<file path="config.mk">
export PLATFORM = asap7
export DESIGN_NAME = run_sequencer_flat
export DESIGN_NICKNAME = d
export VERILOG_FILES = /design/src/rtl/run_sequencer_if.sv /design/src/rtl/run_sequencer.sv /design/src/flat_wrapper.sv
export SDC_FILE = /design/constraint.sdc
export NUM_CORES = 1
export LEC_CHECK = 0
export BUFFER_PORTS_ARGS = -buffer_cell BUFx3_ASAP7_75t_R
export CORE_ASPECT_RATIO = 1.4
export CORE_MARGIN = 3
export CORE_UTILIZATION = 55
export CORNER = TC
export DETAILED_ROUTE_END_ITERATION = 12
export PLACE_DENSITY = 0.93
export SLEW_MARGIN = 20
export SYNTH_ARGS = -nofsm -noshare
export SYNTH_HDL_FRONTEND = slang
export SYNTH_SLANG_ARGS = --single-unit
</file>
<file path="constraint.sdc">
# times in ps, capacitances in fF
create_clock -name clk -period 850 [get_ports clk]
set_input_delay 170 -clock clk [delete_from_list [all_inputs] [get_ports clk]]
set_output_delay 170 -clock clk [all_outputs]
set_load 1 [all_outputs]
</file>
<file path="src/rtl/run_sequencer_if.sv">
`default_nettype none
// +----------------------------------------------------------------------+
// | run_sequencer_if                                                     |
// | Preload stream, data-memory side-port and dump stream bundle.        |
// | Rev 1.0                                                              |
// +----------------------------------------------------------------------+
interface run_sequencer_if #(
   parameter int AW = 8,
   parameter int DW = 8
);
   logic          in_valid;
   logic          in_ready;
   logic [AW-1:0] in_addr;
   logic [DW-1:0] in_data;
   logic          in_last;
   logic          mem_we;
   logic [AW-1:0] mem_addr;
   logic [DW-1:0] mem_wdata;
   logic [DW-1:0] mem_rdata;
   logic          out_valid;
   logic          out_ready;
   logic [AW-1:0] out_addr;
   logic [DW-1:0] out_data;

   modport master (
      input  in_valid, in_addr, in_data, in_last, mem_rdata, out_ready,
      output in_ready, mem_we, mem_addr, mem_wdata, out_valid, out_addr, out_data
   );

   modport slave (
      output in_valid, in_addr, in_data, in_last, mem_rdata, out_ready,
      input  in_ready, mem_we, mem_addr, mem_wdata, out_valid, out_addr, out_data
   );
endinterface
`default_nettype wire

</file>
<file path="src/rtl/run_sequencer.sv">
`default_nettype none
// +----------------------------------------------------------------------+
// | run_sequencer                                                        |
// | Preload -> settle -> run -> dump sequencer for top_float2Float.      |
// | Optional run timeout enabled by macro RUN_TIMEOUT_EN.                |
// | Rev 1.0                                                              |
// +----------------------------------------------------------------------+
module run_sequencer #(
   parameter int            AW         = 8,
   parameter int            DW         = 8,
   parameter logic [AW-1:0] DUMP_BASE  = '0,
   parameter int            DUMP_LEN   = 16,
   parameter int            RST_CYCLES = 2,
   parameter logic [15:0]   TIMEOUT    = 16'd4096
) (
   input  wire logic         clk,
   input  wire logic         reset,
   input  wire logic         start,
   run_sequencer_if.master   bus,
   output logic              core_reset,
   input  wire logic         core_done,
   output logic              busy,
   output logic              finished,
   output logic              timed_out,
   output logic [15:0]       cycle_count
);
   localparam int c_idx_w = (DUMP_LEN > 1) ? $clog2(DUMP_LEN) : 1;
   localparam int c_set_w = $clog2(RST_CYCLES + 1);
   localparam logic [c_idx_w-1:0] c_last_idx   = c_idx_w'(DUMP_LEN - 1);
   localparam logic [c_set_w-1:0] c_settle_end = c_set_w'(RST_CYCLES);

   typedef enum logic [2:0] {
      IDLE      = 3'd0,
      LOAD      = 3'd1,
      SETTLE    = 3'd2,
      RUN       = 3'd3,
      DUMP_RD   = 3'd4,
      DUMP_WAIT = 3'd5,
      DUMP_OUT  = 3'd6,
      DONE      = 3'd7
   } state_t;

   state_t              r_state, w_next;
   logic                r_mem_we;
   logic [AW-1:0]       r_mem_addr;
   logic [DW-1:0]       r_mem_wdata;
   logic                r_out_valid;
   logic [AW-1:0]       r_out_addr;
   logic [DW-1:0]       r_out_data;
   logic [15:0]         r_cycle_count;
   logic [c_set_w-1:0]  r_settle;
   logic [c_idx_w-1:0]  r_idx;
   logic                r_core_reset;
   logic                w_accept;
   logic                w_start_ok;
   logic                w_timeout;
   logic [15:0]         w_count_inc;
   logic [c_idx_w-1:0]  w_idx_nxt;
   logic [AW-1:0]       w_rd_addr;

   assign w_accept    = bus.in_valid && (r_state == LOAD);
   assign w_start_ok  = start && ((r_state == IDLE) || (r_state == DONE));
   assign w_count_inc = (r_cycle_count == 16'hFFFF) ? r_cycle_count : r_cycle_count + 16'd1;
   assign w_idx_nxt   = (r_state == RUN) ? '0 : r_idx + 1'b1;
   assign w_rd_addr   = DUMP_BASE + AW'(w_idx_nxt);

`ifdef RUN_TIMEOUT_EN
   logic r_timed_out;
   assign w_timeout = (w_count_inc >= TIMEOUT);
   assign timed_out = r_timed_out;

   always_ff @(posedge clk) begin
      if (reset)
         r_timed_out <= 1'b0;
      else if (w_start_ok)
         r_timed_out <= 1'b0;
      else if ((r_state == RUN) && !core_done && w_timeout)
         r_timed_out <= 1'b1;
   end
`else
   // No timeout in this build; TIMEOUT is still referenced so the parameter list is identical.
   assign w_timeout = 1'b0 && (TIMEOUT != 16'd0);
   assign timed_out = 1'b0;
`endif

   always_ff @(posedge clk) begin
      if (reset)
         r_state <= IDLE;
      else
         r_state <= w_next;
   end

   always_comb begin
      w_next = r_state;
      case (r_state)
         IDLE, DONE: if (start) w_next = LOAD;
         LOAD:       if (w_accept && bus.in_last) w_next = SETTLE;
         SETTLE:     if (r_settle == c_settle_end) w_next = RUN;
         RUN:        if (core_done || w_timeout) w_next = DUMP_RD;
         DUMP_RD:    w_next = DUMP_WAIT;
         DUMP_WAIT:  w_next = DUMP_OUT;
         DUMP_OUT:   if (bus.out_ready) w_next = (r_idx == c_last_idx) ? DONE : DUMP_RD;
         default:    w_next = IDLE;
      endcase
   end

   always_ff @(posedge clk) begin
      if (reset) begin
         r_mem_we      <= 1'b0;
         r_mem_addr    <= '0;
         r_mem_wdata   <= '0;
         r_out_valid   <= 1'b0;
         r_out_addr    <= '0;
         r_out_data    <= '0;
         r_cycle_count <= 16'd0;
         r_settle      <= '0;
         r_idx         <= '0;
         r_core_reset  <= 1'b1;
      end else begin
         r_mem_we     <= w_accept;
         r_core_reset <= (w_next != RUN);
         if (w_accept) begin
            r_mem_addr  <= bus.in_addr;
            r_mem_wdata <= bus.in_data;
         end else if (w_next == DUMP_RD) begin
            r_mem_addr  <= w_rd_addr;
         end
         // Settle count starts in the strobe cycle of the final preload write.
         r_settle <= (r_state == SETTLE) ? r_settle + 1'b1 : '0;
         if (w_start_ok)
            r_cycle_count <= 16'd0;
         else if (r_state == RUN)
            r_cycle_count <= w_count_inc;
         if (r_state == RUN)
            r_idx <= '0;
         else if ((r_state == DUMP_OUT) && bus.out_ready)
            r_idx <= w_idx_nxt;
         if (r_state == DUMP_WAIT) begin
            r_out_valid <= 1'b1;
            r_out_addr  <= r_mem_addr;
            r_out_data  <= bus.mem_rdata;
         end else if ((r_state == DUMP_OUT) && bus.out_ready) begin
            r_out_valid <= 1'b0;
         end
      end
   end

   assign bus.in_ready  = (r_state == LOAD);
   assign bus.mem_we    = r_mem_we;
   assign bus.mem_addr  = r_mem_addr;
   assign bus.mem_wdata = r_mem_wdata;
   assign bus.out_valid = r_out_valid;
   assign bus.out_addr  = r_out_addr;
   assign bus.out_data  = r_out_data;
   assign core_reset    = r_core_reset;
   assign busy          = (r_state != IDLE) && (r_state != DONE);
   assign finished      = (r_state == DONE);
   assign cycle_count   = r_cycle_count;
endmodule
`default_nettype wire

</file>
<file path="src/flat_wrapper.sv">
// flat-port wrapper written by rule: the top's interface ports become plain ports
module run_sequencer_flat 
#(
   parameter int            AW         = 8,
   parameter int            DW         = 8,
   parameter logic [AW-1:0] DUMP_BASE  = '0,
   parameter int            DUMP_LEN   = 16,
   parameter int            RST_CYCLES = 2,
   parameter logic [15:0]   TIMEOUT    = 16'd4096
)
  (clk, reset, start, core_reset, core_done, busy, finished, timed_out, cycle_count, bus_in_valid, bus_in_addr, bus_in_data, bus_in_last, bus_mem_rdata, bus_out_ready, bus_in_ready, bus_mem_we, bus_mem_addr, bus_mem_wdata, bus_out_valid, bus_out_addr, bus_out_data);
  run_sequencer_if #(.AW(AW), .DW(DW)) bus_i ();
  input  wire logic clk;
  input  wire logic reset;
  input  wire logic start;
  output logic core_reset;
  input  wire logic core_done;
  output logic busy;
  output logic finished;
  output logic timed_out;
  output logic [15:0] cycle_count;
  input wire logic [$bits(bus_i.in_valid)-1:0] bus_in_valid;
  input wire logic [$bits(bus_i.in_addr)-1:0] bus_in_addr;
  input wire logic [$bits(bus_i.in_data)-1:0] bus_in_data;
  input wire logic [$bits(bus_i.in_last)-1:0] bus_in_last;
  input wire logic [$bits(bus_i.mem_rdata)-1:0] bus_mem_rdata;
  input wire logic [$bits(bus_i.out_ready)-1:0] bus_out_ready;
  output wire logic [$bits(bus_i.in_ready)-1:0] bus_in_ready;
  output wire logic [$bits(bus_i.mem_we)-1:0] bus_mem_we;
  output wire logic [$bits(bus_i.mem_addr)-1:0] bus_mem_addr;
  output wire logic [$bits(bus_i.mem_wdata)-1:0] bus_mem_wdata;
  output wire logic [$bits(bus_i.out_valid)-1:0] bus_out_valid;
  output wire logic [$bits(bus_i.out_addr)-1:0] bus_out_addr;
  output wire logic [$bits(bus_i.out_data)-1:0] bus_out_data;
  assign bus_i.in_valid = bus_in_valid;
  assign bus_i.in_addr = bus_in_addr;
  assign bus_i.in_data = bus_in_data;
  assign bus_i.in_last = bus_in_last;
  assign bus_i.mem_rdata = bus_mem_rdata;
  assign bus_i.out_ready = bus_out_ready;
  assign bus_in_ready = bus_i.in_ready;
  assign bus_mem_we = bus_i.mem_we;
  assign bus_mem_addr = bus_i.mem_addr;
  assign bus_mem_wdata = bus_i.mem_wdata;
  assign bus_out_valid = bus_i.out_valid;
  assign bus_out_addr = bus_i.out_addr;
  assign bus_out_data = bus_i.out_data;
  run_sequencer #(.AW(AW), .DW(DW), .DUMP_BASE(DUMP_BASE), .DUMP_LEN(DUMP_LEN), .RST_CYCLES(RST_CYCLES), .TIMEOUT(TIMEOUT)) u_core (.clk(clk), .reset(reset), .start(start), .bus(bus_i), .core_reset(core_reset), .core_done(core_done), .busy(busy), .finished(finished), .timed_out(timed_out), .cycle_count(cycle_count));
endmodule
</file>
=== After elaboration in Yosys (flattened, before gate mapping) ===
Cells that the tools add are included.

* Register bits: 60
* Input bits: 31
* Output and inout port bits: 55
* Logic and storage cells: 56

* Add/sub/neg operators: 3
* Eq/ne operators: 13
* Muxes and demuxes: 12
* Bitwise gates (word level): 2
* Reduce and logical (&&, ||, !) cells: 15

{| class="wikitable"
|+ Operators with widths
! cell !! count
|-
| $pmux 3 s7 || 1
|-
| $add 16x1->16 const B || 1
|-
| $eq 16x16->1 const B || 1
|-
| $mux 8 || 2
|-
| $eq 3x3->1 const B || 5
|-
| $mux 3 || 5
|-
| $reduce_or 2->1 || 4
|-
| $eq 3x2->1 const B || 2
|-
| $logic_and 1x1->1 || 5
|-
| $add 4x1->4 const B || 1
|-
| $eq 4x4->1 const B || 1
|-
| $mux 4 || 1
|-
| $reduce_bool 2->1 || 2
|-
| $eq 3x1->1 const B || 1
|-
| $logic_not 3->1 || 1
|-
| $ne 3x2->1 const B || 1
|-
| $ne 3x3->1 const B || 1
|-
| $reduce_bool 3->1 || 1
|-
| $add 2x1->2 const B || 1
|-
| $eq 2x2->1 const B || 1
|-
| $mux 1 || 2
|-
| $mux 2 || 1
|-
| $not 1->1 || 2
|-
| $reduce_and 2->1 || 1
|-
| $logic_or 1x1->1 || 1
|}

=== Depth between registers and ports, before layout ===
* Word-level depth: 8
* Depth in mapped cells: 8
* Depth with buffers taken out: 6

=== Worst setup path after synthesis ===
OpenSTA, ideal clock, no wires.

* Kind: input to register
* Start: input port bus_out_ready
* End: register u_core.r_mem_addr[4], in the netlist u_core.bus.mem_addr[4]
* Library setup time: 17.8 ps
* Arrival time: 343.5 ps
* Data required time: 832.2 ps
* Slack: 488.7 ps
* Stages: 6
* Buffers on the path: 0
* Cells stage by stage: INVx1 OR4x1 OA211x2 NAND3x1 OA211x2 OA21x2

* Word-level cells in the longest chain between the ends: 4

{| class="wikitable"
|+ Ends and longest elaborated chain
! item !! RTL line !! text
|-
| start, declared || flat_wrapper.sv:27 || <nowiki>input wire logic [$bits(bus_i.out_ready)-1:0] bus_out_ready;</nowiki>
|-
| $mux 3 || run_sequencer.sv:102 || <nowiki>DUMP_OUT: if (bus.out_ready) w_next = (r_idx == c_last_idx) ? DONE : DUMP_RD;</nowiki>
|-
| $pmux 3 s7 || run_sequencer.sv:95 || <nowiki>case (r_state)</nowiki>
|-
| $eq 3x3->1 || run_sequencer.sv:125 || <nowiki>end else if (w_next == DUMP_RD) begin</nowiki>
|-
| $reduce_bool 2->1 (no line) || -- ||
|-
| end signal, assigned || run_sequencer.sv:123 || <nowiki>r_mem_addr <= bus.in_addr;</nowiki>
|-
| end signal, assigned || run_sequencer.sv:126 || <nowiki>r_mem_addr <= w_rd_addr;</nowiki>
|-
| end, declared || run_sequencer.sv:45 || <nowiki>logic [AW-1:0] r_mem_addr;</nowiki>
|}

Every way passes these cells.
A chain may end at the register's enable or synchronous reset.

=== Worst setup path after layout ===
* Start: register u_core.r_state[2]
* End: output port busy

* Word-level cells in the longest chain between the ends: 2
* Elaborated cells on any way between the ends: 3
* Those cells by class: eq/ne (1); reduce/logical (2)

{| class="wikitable"
|+ Ends and longest elaborated chain
! item !! RTL line !! text
|-
| start, declared || run_sequencer.sv:43 || <nowiki>state_t r_state, w_next;</nowiki>
|-
| start signal, assigned || run_sequencer.sv:90 || <nowiki>r_state <= w_next;</nowiki>
|-
| $ne 3x3->1 or $reduce_bool 3->1 (tied branches) || run_sequencer.sv:156 || <nowiki>assign busy = (r_state != IDLE) && (r_state != DONE);</nowiki>
|-
| $logic_and 1x1->1 * || run_sequencer.sv:156 ||
|-
| end, declared || flat_wrapper.sv:18 || <nowiki>output logic busy;</nowiki>
|}

Every way passes the cells marked *; elsewhere a longest branch is shown, timed or not.

==> flow_metrics.tcl <==
set metrics [dict create \
    powerDensity_mw_per_mm2 2940 \
    drt-wirelength-per-cell_um 1.95 \
    synth.distinct_cells 29 \
    cp-startpoint "u_core.r_state[2]" \
    cp_common_cell "INVx1" \
    cts_tree "built" \
    r2r_end "u_core.bus.mem_addr[5]" \
    synthArstFlopShare_pct 0 \
    yosysSeqAreaShare_pct 42.2 \
    ys_warn_count 1 \
    critPathKind "flip-flop to output port" \
    maxSlewHeadroom_pct 40.2 \
    post-place-ws_ps 398 \
    rsz0062_at_grt "false" \
    num-nets-final 438 \
    fin_worst_skew_ps 4.68 \
    hold_viol 0 \
    placed_area_um2 49.5 \
    syn_avg_cell_area_um2 0.125 \
    synth-simple-area-share_pct 24.7 \
    place_congestion 0.516 \
    htreeDepth 3 \
    grt_start_max_net_pins 34 \
    die_h_um 16.3 \
    synth_comb_area_leader "simple AND/OR/NAND/NOR gates" \
    crit_arrival_ps 274 \
    drt_iter0_markers 67 \
    area_growth_pct 21.4 \
    tns_ps 0 \
    cp_cell_sequence "OR3x1 -> INVx1 -> AO21x1 -> INVx1 -> BUFx3" \
    slowest_delay_ps 101 \
    dr_total_vias 2992 \
    status "complete, no violations" \
    cts_hold_buf 0 \
    dieArea_um2 217 \
    tightest_slew_ps 191 \
    finalHoldWorstSlack_ps 65.4 \
    cts-root-buf "BUFx2" \
    postLayoutCellArea_um2 50.4 \
    synth_top_cell_area_share_pct 42.2 \
    routed_wl_um 941 \
    r2r_cells 6 \
    synth_nets 362 \
    max-vdd-ir-drop_uv 832 \
    startpoint_type "flip-flop" \
    worstPathRequired_ps 680 \
    ant_nets 0 \
    clock_sinks 60 \
    ys_top_cells_by_area "DFFHQNx1, OA211x2, INVx1, OR2x2, NAND2x1" \
    drc 0 \
    critical_path.max_fanout 16 \
    io_buffer_count 84 \
    vias_per_cell 6.21 \
    fmax_ghz 2.25 \
    clk_path_buf_depth 2 \
    grt.overflow.total 0 \
    cp-end-kind "output port" \
    die_w_um 13.3 \
    first_pass_iters 2 \
    setup_viol 0 \
    period_needed_ps 444 \
    grt_pass1_vias 2884 \
    synthCells 331 \
    dpl.hpwl_um 781 \
    io_pins 86 \
    synthXorXnorAreaFrac_pct 2.74 \
    grt_pass1_wl_um 1430 \
    synth_area_leader_cell "DFFHQNx1" \
    placed_cells 470 \
    synth_ff_type "DFFHQNx1" \
    p_leak_nw 52.6 \
    worst_setup_path_endpoint "busy" \
    antennaDiodeCount 0 \
    cts_setup_buffers 0 \
    hold_path_class "flip-flop to flip-flop" \
    rr_startpoint "u_core.r_state[0]" \
    synth_compound_area_share_pct 20.2 \
    worst_slack_ps 406 \
    post_cts_resized 0 \
    r2r_slack_ps 454 \
    floorplan.initialDensity_pct 57.0 \
    numCtsBuffers 9 \
    maxCapViolations 0 \
    core_area_um2 72.8 \
    syn_area_um2 41.5 \
    path_clk_slew_ps 28 \
    drive_above_1_share_pct 45.8 \
    slew_violations 0 \
    fin_crit_sh_pct 52.3 \
    insertion_delay_ps 59 \
    rows 37 \
    cp_slowest_cell "DFFHQNx1" \
    grt_usage_pct 5.22 \
    synthAdderAreaFrac_pct 0 \
    n_fill_cell 382 \
    finalNonFillerCells 482 \
    ys_ff_latch 60 \
]
-- state kept, by name (all words and copies together) (netlist names) --
| register | cells |
|---|---|
| u_core.bus.out_addr | 8 |
| u_core.core_reset | 1 |
| u_core.bus.mem_addr | 8 |
| u_core.bus.out_data | 8 |
| u_core.bus.out_valid | 1 |
| u_core.bus.mem_wdata | 8 |
| u_core.r_state | 3 |
| u_core.cycle_count | 16 |
| u_core.bus.mem_we | 1 |
| u_core.r_settle | 2 |
| u_core.r_idx | 4 |
-- critical path: cells and delay by family (launching register included) --
family	cells	cell delay [ps]
flip-flops	1	101
AO/OA/AOI/OAI	1	22
buffers and inverters	3	43
AND/OR/NAND/NOR	1	48
-- cell families after synthesis --
family	count (synthesis)
AND/OR/NAND/NOR	113
AO/OA/AOI/OAI	70
buffers and inverters	80
other	1
flip-flops	60
XOR/XNOR	7
-- area by class of cell --
| type | instances | area [µm²] | share of cell area, % |
|---|---|---|---|
| Timing Repair Buffer | 84 | 7.35 | 14.6 |
| Tap cell | 74 | 2.16 | 4.28 |
| Sequential cell | 60 | 17.5 | 34.7 |
| Inverter | 61 | 2.67 | 5.30 |
| Clock buffer | 12 | 0.919 | 1.82 |
| Tie cell | 1 | 0.0437 | 0.0868 |
| Multi-Input combinational cell | 190 | 19.7 | 39.2 |
-- worst min path at each step --
| stage | cells after the start | end | from |
|---|---|---|---|
| after detailed placement | 1 | u_core.r_settle[0] | u_core.r_settle[0] |
| after global placement | 1 | u_core.r_settle[0] | u_core.r_settle[0] |
| final | 1 | u_core.r_settle[0] | u_core.r_settle[0] |
| after floorplan | 1 | u_core.r_settle[0] | u_core.r_settle[0] |
| after CTS | 1 | u_core.r_settle[0] | u_core.r_settle[0] |
| after global routing | 1 | u_core.r_settle[0] | u_core.r_settle[0] |
-- where the power goes --
group	switching (mW)	total, mW	internal, mW
combinational	0.00944	0.0195	0.0101
sequential	0.00163	0.0879	0.0862
clock	0.0259	0.0409	0.0150
-- stage by stage --
step	total power [mW]	util, %
6_report	0.148	69.2
2_1_floorplan	0.104	-
4_1_cts	0.149	69.2
3_3_place_gp	0.111	67.9
5_1_grt	0.152	69.2
3_5_place_dp	0.111	67.9
-- routing by layer --
metal,vias to the layer above,GRT usage (%),wire (µm)
M1,1228,-,-
M2,1534,8.92,303
M3,156,9.66,420
M4,72,3.00,94
M5,2,4.31,121
M6,0,0,0
M7,-,0,0
-- synth_stat cells (2+ instances only) --
master and n:
AOI221x1 4, DFFHQNx1 60, NOR2x1 13, AO21x1 4, AND4x1 5, OA21x2 8
BUFx2 16, OR3x1 12, BUFx6f 2, AND2x2 15, OR2x2 24, XNOR2x2 2
INVx1 61, OA211x2 35, AND3x1 10, OAI21x1 13, OR4x1 8, XOR2x2 4
AOI21x1 4, NAND2x1 22
-- layout by cell type, fill, tap and decap left out, types with 5 or more instances in the layout --
cell      count
NAND2x1      22
OR3x1        12
OA21x2        8
INVx1        61
BUFx3        84
NOR2x1       13
BUFx2        11
OR4x1         8
OA211x2      35
OR2x2        24
AND4x1        5
AND3x1       10
DFFHQNx1     60
OAI21x1      13
AND2x2       15
Power figures use the tool's default switching activity.
